==> src/rtl/mac_mdc_engine_if.sv <==
// Valid/ready stream bundle shared by the MAC datapath engine and its streamer.
// The source drives valid/data/strb and samples ready; the sink does the reverse.
interface mac_mdc_engine_if #(
  parameter int unsigned DATA_WIDTH = 32
);
  logic                      valid;
  logic                      ready;
  logic [DATA_WIDTH-1:0]     data;
  logic [DATA_WIDTH/8-1:0]   strb;

  modport source (output valid, output data, output strb, input ready);
  modport sink   (input valid, input data, input strb, output ready);
endinterface

==> src/rtl/mac_mdc_engine.sv <==
// MAC datapath engine: joins the a/b/c streams, multiplies in stage 1 and
// shifts/accumulates/adds in stage 2, producing the d stream. Supports an
// element-wise mode and an accumulate mode that emits one result per job.
module mac_mdc_engine #(
  parameter int unsigned CNT_WIDTH   = 16,
  parameter int unsigned SHIFT_WIDTH = 6
) (
  input  logic                   clk_i,
  input  logic                   rst_ni,
  input  logic                   enable_i,
  input  logic                   clear_i,
  mac_mdc_engine_if.sink         a,
  mac_mdc_engine_if.sink         b,
  mac_mdc_engine_if.sink         c,
  mac_mdc_engine_if.source       d,
  input  logic                   start_i,
  input  logic [CNT_WIDTH-1:0]   len_i,
  input  logic                   mode_i,
  input  logic [SHIFT_WIDTH-1:0] shift_i,
  output logic                   busy_o,
  output logic                   done_o,
  output logic [CNT_WIDTH-1:0]   cnt_o
);

  typedef enum logic [1:0] {
    IDLE  = 2'd0,
    RUN   = 2'd1,
    DRAIN = 2'd2
  } state_e;

  state_e                 state_q, state_d;
  logic [CNT_WIDTH-1:0]   len_q;
  logic [CNT_WIDTH-1:0]   cnt_q;
  logic                   mode_q;
  logic [SHIFT_WIDTH-1:0] shift_q;
  logic                   done_q;

  // Stage 1: registered product, addend and end-of-job marker.
  logic                   s1_valid_q;
  logic                   s1_last_q;
  logic signed [63:0]     s1_p_q;
  logic [31:0]            s1_c_q;

  // Stage 2: accumulator and the output register behind d.
  logic signed [63:0]     acc_q;
  logic                   d_valid_q;
  logic                   d_last_q;
  logic [31:0]            d_data_q;

  logic                   is_last;
  logic                   need_c;
  logic                   fire;
  logic                   s1_free;
  logic                   s2_take;
  logic                   d_hs;
  logic                   start_job;
  logic                   start_empty;
  logic                   done_set;
  logic                   s2_emit;
  logic signed [63:0]     product;
  logic signed [63:0]     s2_sum;
  logic signed [63:0]     s2_operand;
  logic signed [63:0]     s2_shifted;
  logic [3:0]             unused_strb;

  // Element bookkeeping and the input join.
  assign is_last   = (cnt_q == len_q - 1'b1);
  assign need_c    = !mode_q || is_last;
  assign s2_take   = s1_valid_q && (!d_valid_q || d.ready) && enable_i;
  assign s1_free   = !s1_valid_q || s2_take;
  assign fire      = (state_q == RUN) && enable_i && s1_free &&
                     a.valid && b.valid && (c.valid || !need_c);
  assign a.ready   = fire;
  assign b.ready   = fire;
  assign c.ready   = fire && need_c;

  // Output handshake is blocked while disabled, so the sink cannot pop a
  // result the engine is not going to retire.
  assign d_hs      = d_valid_q && d.ready && enable_i;
  assign d.valid   = d_valid_q && enable_i;
  assign d.data    = d_data_q;
  assign d.strb    = 4'hF;

  assign start_job   = (state_q == IDLE) && start_i && enable_i && (len_i != '0);
  assign start_empty = (state_q == IDLE) && start_i && enable_i && (len_i == '0);
  assign done_set    = start_empty || ((state_q == DRAIN) && d_hs && d_last_q);

  // Datapath arithmetic: full 64-bit signed product, optional accumulation,
  // arithmetic shift, then 32-bit truncation before the addend.
  assign product    = 64'($signed(a.data)) * 64'($signed(b.data));
  assign s2_sum     = acc_q + s1_p_q;
  assign s2_operand = mode_q ? s2_sum : s1_p_q;
  assign s2_shifted = s2_operand >>> shift_q;
  assign s2_emit    = !mode_q || s1_last_q;

  assign busy_o = (state_q != IDLE);
  assign done_o = done_q;
  assign cnt_o  = cnt_q;

  // Byte strobes on the inputs carry no information for this datapath.
  assign unused_strb = a.strb ^ b.strb ^ c.strb;

  // Next-state logic for the job FSM.
  // NOTE: every always_comb output gets a default first so no path infers a latch.
  always_comb begin
    state_d = state_q;
    unique case (state_q)
      IDLE:    if (start_job)            state_d = RUN;
      RUN:     if (fire && is_last)      state_d = DRAIN;
      DRAIN:   if (d_hs && d_last_q)     state_d = IDLE;
      default:                           state_d = IDLE;
    endcase
  end

  // Job control: state, latched job parameters, element counter, done pulse.
  // NOTE: sequential state uses non-blocking assignments only, so every flop
  // samples pre-edge values regardless of block ordering.
  always_ff @(posedge clk_i or negedge rst_ni) begin
    if (!rst_ni) begin
      state_q <= IDLE;
      len_q   <= '0;
      cnt_q   <= '0;
      mode_q  <= 1'b0;
      shift_q <= '0;
      done_q  <= 1'b0;
    end else if (clear_i) begin
      state_q <= IDLE;
      len_q   <= '0;
      cnt_q   <= '0;
      mode_q  <= 1'b0;
      shift_q <= '0;
      done_q  <= 1'b0;
    end else begin
      state_q <= state_d;
      done_q  <= done_set;
      if (start_job) begin
        len_q   <= len_i;
        mode_q  <= mode_i;
        shift_q <= shift_i;
        cnt_q   <= '0;
      end else if (fire) begin
        cnt_q   <= cnt_q + 1'b1;
      end
    end
  end

  // Stage 1: capture the joined operands on fire, release on stage-2 take.
  // NOTE: datapath registers are reset too, since the reset value of the
  // observable result is defined; pure-payload regs could otherwise skip it.
  always_ff @(posedge clk_i or negedge rst_ni) begin
    if (!rst_ni) begin
      s1_valid_q <= 1'b0;
      s1_last_q  <= 1'b0;
      s1_p_q     <= '0;
      s1_c_q     <= '0;
    end else if (clear_i) begin
      s1_valid_q <= 1'b0;
      s1_last_q  <= 1'b0;
      s1_p_q     <= '0;
      s1_c_q     <= '0;
    end else if (fire) begin
      s1_valid_q <= 1'b1;
      s1_last_q  <= is_last;
      s1_p_q     <= product;
      s1_c_q     <= need_c ? c.data : 32'd0;
    end else if (s2_take) begin
      s1_valid_q <= 1'b0;
    end
  end

  // Stage 2: accumulate or emit a result; hold d until it is accepted.
  always_ff @(posedge clk_i or negedge rst_ni) begin
    if (!rst_ni) begin
      acc_q     <= '0;
      d_valid_q <= 1'b0;
      d_last_q  <= 1'b0;
      d_data_q  <= '0;
    end else if (clear_i) begin
      acc_q     <= '0;
      d_valid_q <= 1'b0;
      d_last_q  <= 1'b0;
      d_data_q  <= '0;
    end else if (start_job) begin
      acc_q     <= '0;
    end else if (s2_take) begin
      if (mode_q) begin
        acc_q <= s1_last_q ? 64'sd0 : s2_sum;
      end
      if (s2_emit) begin
        d_valid_q <= 1'b1;
        d_last_q  <= s1_last_q;
        d_data_q  <= s2_shifted[31:0] + s1_c_q;
      end else if (d_hs) begin
        d_valid_q <= 1'b0;
      end
    end else if (d_hs) begin
      d_valid_q <= 1'b0;
    end
  end

endmodule

==> src/flat_wrapper.sv <==
// flat-port wrapper written by rule: the top's interface ports become plain ports
module mac_mdc_engine_flat 
#(
  parameter int unsigned CNT_WIDTH   = 16,
  parameter int unsigned SHIFT_WIDTH = 6
)
  (clk_i, rst_ni, enable_i, clear_i, start_i, len_i, mode_i, shift_i, busy_o, done_o, cnt_o, a_valid, a_data, a_strb, a_ready, b_valid, b_data, b_strb, b_ready, c_valid, c_data, c_strb, c_ready, d_valid, d_data, d_strb, d_ready);
  mac_mdc_engine_if a_i ();
  mac_mdc_engine_if b_i ();
  mac_mdc_engine_if c_i ();
  mac_mdc_engine_if d_i ();
  input  logic clk_i;
  input  logic rst_ni;
  input  logic enable_i;
  input  logic clear_i;
  input  logic start_i;
  input  logic [CNT_WIDTH-1:0] len_i;
  input  logic mode_i;
  input  logic [SHIFT_WIDTH-1:0] shift_i;
  output logic busy_o;
  output logic done_o;
  output logic [CNT_WIDTH-1:0] cnt_o;
  input wire logic [$bits(a_i.valid)-1:0] a_valid;
  input wire logic [$bits(a_i.data)-1:0] a_data;
  input wire logic [$bits(a_i.strb)-1:0] a_strb;
  output wire logic [$bits(a_i.ready)-1:0] a_ready;
  input wire logic [$bits(b_i.valid)-1:0] b_valid;
  input wire logic [$bits(b_i.data)-1:0] b_data;
  input wire logic [$bits(b_i.strb)-1:0] b_strb;
  output wire logic [$bits(b_i.ready)-1:0] b_ready;
  input wire logic [$bits(c_i.valid)-1:0] c_valid;
  input wire logic [$bits(c_i.data)-1:0] c_data;
  input wire logic [$bits(c_i.strb)-1:0] c_strb;
  output wire logic [$bits(c_i.ready)-1:0] c_ready;
  output wire logic [$bits(d_i.valid)-1:0] d_valid;
  output wire logic [$bits(d_i.data)-1:0] d_data;
  output wire logic [$bits(d_i.strb)-1:0] d_strb;
  input wire logic [$bits(d_i.ready)-1:0] d_ready;
  assign a_i.valid = a_valid;
  assign a_i.data = a_data;
  assign a_i.strb = a_strb;
  assign a_ready = a_i.ready;
  assign b_i.valid = b_valid;
  assign b_i.data = b_data;
  assign b_i.strb = b_strb;
  assign b_ready = b_i.ready;
  assign c_i.valid = c_valid;
  assign c_i.data = c_data;
  assign c_i.strb = c_strb;
  assign c_ready = c_i.ready;
  assign d_valid = d_i.valid;
  assign d_data = d_i.data;
  assign d_strb = d_i.strb;
  assign d_i.ready = d_ready;
  mac_mdc_engine #(.CNT_WIDTH(CNT_WIDTH), .SHIFT_WIDTH(SHIFT_WIDTH)) u_core (.clk_i(clk_i), .rst_ni(rst_ni), .enable_i(enable_i), .clear_i(clear_i), .a(a_i), .b(b_i), .c(c_i), .d(d_i), .start_i(start_i), .len_i(len_i), .mode_i(mode_i), .shift_i(shift_i), .busy_o(busy_o), .done_o(done_o), .cnt_o(cnt_o));
endmodule
==> config.mk <==
export PLATFORM = asap7
export DESIGN_NAME = mac_mdc_engine_flat
export DESIGN_NICKNAME = d
export VERILOG_FILES = /design/src/rtl/mac_mdc_engine_if.sv /design/src/rtl/mac_mdc_engine.sv /design/src/flat_wrapper.sv
export SDC_FILE = /design/constraint.sdc
export NUM_CORES = 2
export LEC_CHECK = 0
export BUFFER_PORTS_ARGS = -buffer_cell BUFx2_ASAP7_75t_R
export CAP_MARGIN = 25
export CORE_MARGIN = 2
export CORE_UTILIZATION = 59
export CORNER = TC
export CTS_CLUSTER_SIZE = 16
export DETAILED_ROUTE_END_ITERATION = 12
export PLACE_DENSITY_LB_ADDON = 0.05
export REMOVE_ABC_BUFFERS = 1
export SLEW_MARGIN = 20
export SYNTH_ARGS = -nofsm -noshare
export SYNTH_HDL_FRONTEND = slang
export SYNTH_SLANG_ARGS = --single-unit
export TNS_END_PERCENT = 1
==> constraint.sdc <==
# times in ps, capacitances in fF
create_clock -name clk_i -period 1225 [get_ports clk_i]
set_input_delay 245 -clock clk_i [delete_from_list [all_inputs] [get_ports clk_i]]
set_output_delay 245 -clock clk_i [all_outputs]
set_load 2 [all_outputs]
==> results.yml <==
outcome:
  status: "complete, no violations"
global_route:
  grt_overflow: 0
  track_usage_pct: 14.7
  grt_pass1_vias: 69800
  grt_max_degree: 81
  grt_pass1_wl_um: 38100
logic_synthesis:
  ys.flop_type: "DFFASRHQNx1"
  syn_avg_cell_area_um2: 0.111
  async_flop_share_pct: 100
  yosysSeqAreaShare_pct: 9.21
  postSynthCellCount: 8856
  synth_cell_type_count: 49
  netlist_area_um2: 979
  ys_seq_elements: 238
  synth-warning-count: 1
timing:
  tightestPinTransition_ps: 245
  finalCriticalPeriod_ps: 1222
  max_freq_ghz: 0.818
  finClkSkew_ps: 13.0
  drv_slew: 0
  fin_crit_sh_pct: 99.8
  relSlewSlack_pct: 23.5
  setup_viol: 0
  hold_viol: 0
  worst_slack_ps: 2.59
  rsz0062_at_grt: "true"
route:
  routed-wl-m4_um: 2770
  drt-m2-wl_um: 8170
  dr_wl_m3_um: 12900
  drcViolationCount: 0
  num_vias: 75400
  post_drt_via_cell_ratio: 7.74
  routed_wl_um: 24800
  firstDrtPassIters: 6
  ant_nets: 0
  drt_iter0_drc: 1852
  routedWlPerCell_um: 2.55
cells_and_area:
  area_growth_pct: 6.38
  design_area_um2: 1040
  post-route-util_pct: 63.2
  drive_gt1_share_pct: 37.8
  n_antenna_cell: 0
  nFillCells: 9636
  final_common_cell: "INVx1"
  multi_input_area_um2: 758
  nNetsFinal: 10500
  final_cell_mix: "INVx1 (2095), AND2x2 (1248), FAx1 (1018)"
  register_area_um2: 90.2
setup_path:
  worst_setup_path_end_kind: "flop"
  cp-start-kind: "input port"
  arrival_ps: 1291
  worst-path-buf-inv: 8
  crit_fanout: 15
  crit_family: "adder cells"
  critPathKind: "input port to flop"
  worstPathRequired_ps: 1294
  slowest_delay_ps: 73
  crit_slowest_cell: "FAx1"
die:
  rows: 150
  initial_core_util_pct: 59.5
  die_area_um2: 2000
  dieHeight_um: 44.7
  ioPinCount: 198
  coreArea_um2: 1650
  die-width_um: 44.7
clocking:
  htree_levels: 1
  cts_root_buffer: "BUFx8"
  cts_num_sinks: 238
  cts-root-to-sink-buffers: 3
  cts_hold_buffers: 0
  cts_tree: "built"
  clock_latency_ps: 97
  numCtsBuffers: 18
  clkTransAtPathRegs_ps: 13
place:
  io_buffers: 181
  gp_congestion: 0.665
  dp_hpwl_um: 20900
  place_area_um2: 1030
  pre_cts_ws_ps: -156
job:
  maxCapViolCount: 0
worst_hold_path:
  hp-class: "flop to flop"
[worst reg2reg max path: stages (launching register included)]
cell,delay (ps)
DFFASRHQNx1,78
INVx1,32
FAx1,43
MAJx2,43
OA221x2,44
NOR3x1,21
AO221x1,31
BUFx3,34
AO221x1,57
AO221x1,44
XNOR2x2,48
OR4x1,42
OA221x2,32
AO221x2,49
AO221x1,39
OA221x2,41
OR2x2,30
NOR2x1,17
FAx1,35
AO21x1,31
OR3x1,39
AOI21x1,17
OA211x2,36
AOI221x1,33
OA21x2,35
XOR2x2,34
AO32x1,24
[final cells by class]
type / count / area share, %
timing repair buffer: 785 / 7.03
multi-input combinational: 5981 / 72.8
inverter: 2105 / 8.86
clock inverter: 1 / 0.0364
tap: 376 / 1.05
tie: 242 / 1.02
sequential: 238 / 8.66
clock buffer: 20 / 0.526
[flip-flops by register name, summed over array words and instances (netlist names)]
name,flops
u_core.acc_q,64
u_core.s1_p_q,64
u_core.d.data,32
u_core.s1_c_q,32
u_core.cnt_o,16
u_core.len_q,16
u_core.shift_q,6
u_core.state_q,2
u_core.d_last_q,1
u_core.d_valid_q,1
u_core.done_o,1
u_core.mode_q,1
u_core.s1_last_q,1
u_core.s1_valid_q,1
[repair_timing]
item / CTS / global route
gates resized for setup: 18 / 125
setup buffers: 10 / 44
pin swaps: 28 / 142
setup endpoints to repair: 5 / 9
gates cloned: 0 / 4
[kinds of logic after synthesis]
logic type / count (synthesis) / share of synthesized area, %
buffers and inverters: 2636 / 13.4
DFF: 238 / 9.21
other: 1 / 0.00447
adders and majority gates: 1179 / 23.4
xor gates and xnor gates: 596 / 9.76
AOI/OAI and AO/OA: 1449 / 18.6
and+or+nand+nor: 2757 / 25.6
[synth_stat cells (6+ instances only)]
master	count	area, um2
DFFASRHQNx1	238	90.2
OR2x2	173	15.1
XNOR2x2	392	62.9
AND5x1	15	1.75
AO211x2	38	8.86
OA31x2	33	7.22
OAI21x1	126	14.7
INVx1	2105	92.1
FAx1	1018	208
OA22x2	18	2.62
AND4x1	132	13.5
AND3x1	243	21.3
OA33x2	7	1.02
OA211x2	157	18.3
AOI211x1	70	12.2
AO32x1	117	13.6
OAI22x1	53	7.73
NAND2x1	383	33.5
AOI22x1	17	2.48
OR3x1	159	13.9
AO222x2	6	1.05
AO21x1	295	25.8
OA222x2	6	1.05
OR5x1	36	4.20
OR4x1	83	8.47
BUFx3	17	1.49
NAND3x1	36	5.77
AND2x2	1263	110
AOI21x1	107	12.5
BUFx2	508	37.0
NOR2x1	203	17.8
XOR2x2	203	32.6
MAJx2	161	21.1
AO22x1	39	5.12
NOR3x1	29	4.65
AO221x1	56	8.16
AO31x2	20	4.67
AOI221x1	41	8.37
OA21x2	224	22.9
OA221x2	14	3.27
[path summary, 6_finish.rpt]
| check | startpoint | to | slack, ps | cells past startpoint |
|---|---|---|---|---|
| worst max-delay path | a_data[8] | u_core.s1_p_q[60]$_DFFE_PN0P_ | 3 | 34 |
| worst min register to register | u_core.d.data[15]$_DFFE_PN0P_ | u_core.d.data[15]$_DFFE_PN0P_ | 57 | 1 |
| worst min-delay path | u_core.d.data[15]$_DFFE_PN0P_ | u_core.d.data[15]$_DFFE_PN0P_ | 57 | 1 |
| max in group asynchronous | rst_ni | u_core.acc_q[11]$_DFFE_PN0P_ | 870 | 2 |
| worst max register to register | u_core.s1_p_q[1]$_DFFE_PN0P_ | u_core.d.data[26]$_DFFE_PN0P_ | 189 | 26 |
| min in group asynchronous | rst_ni | u_core.d.data[28]$_DFFE_PN0P_ | 158 | 1 |
[layer usage]
layer | GRT usage (%) | part of all wire (%)
M2 | 33.2 | 33
M3 | 32.0 | 52
M4 | 2.34 | 11
M5 | 3.15 | 3.6
M6 | 0 | 0.0040
M7 | 0.331 | 0.24
[metrics by stage]
| stage | instances | hold WS (ps) | TNS (ps) |
|---|---|---|---|
| after floorplan | 8566 | 54.6 | -9825 |
| after global placement | 9670 | 57.0 | -2162 |
| after detailed placement | 9670 | 57.2 | -2224 |
| after CTS | 9700 | 56.6 | 0 |
| after global routing | 9748 | 58.5 | -78.0 |
| final | 9748 | 57.1 | 0 |
Power is not shown: default switching activity piles up to over one toggle a cycle in this logic, so the estimate is an artifact.
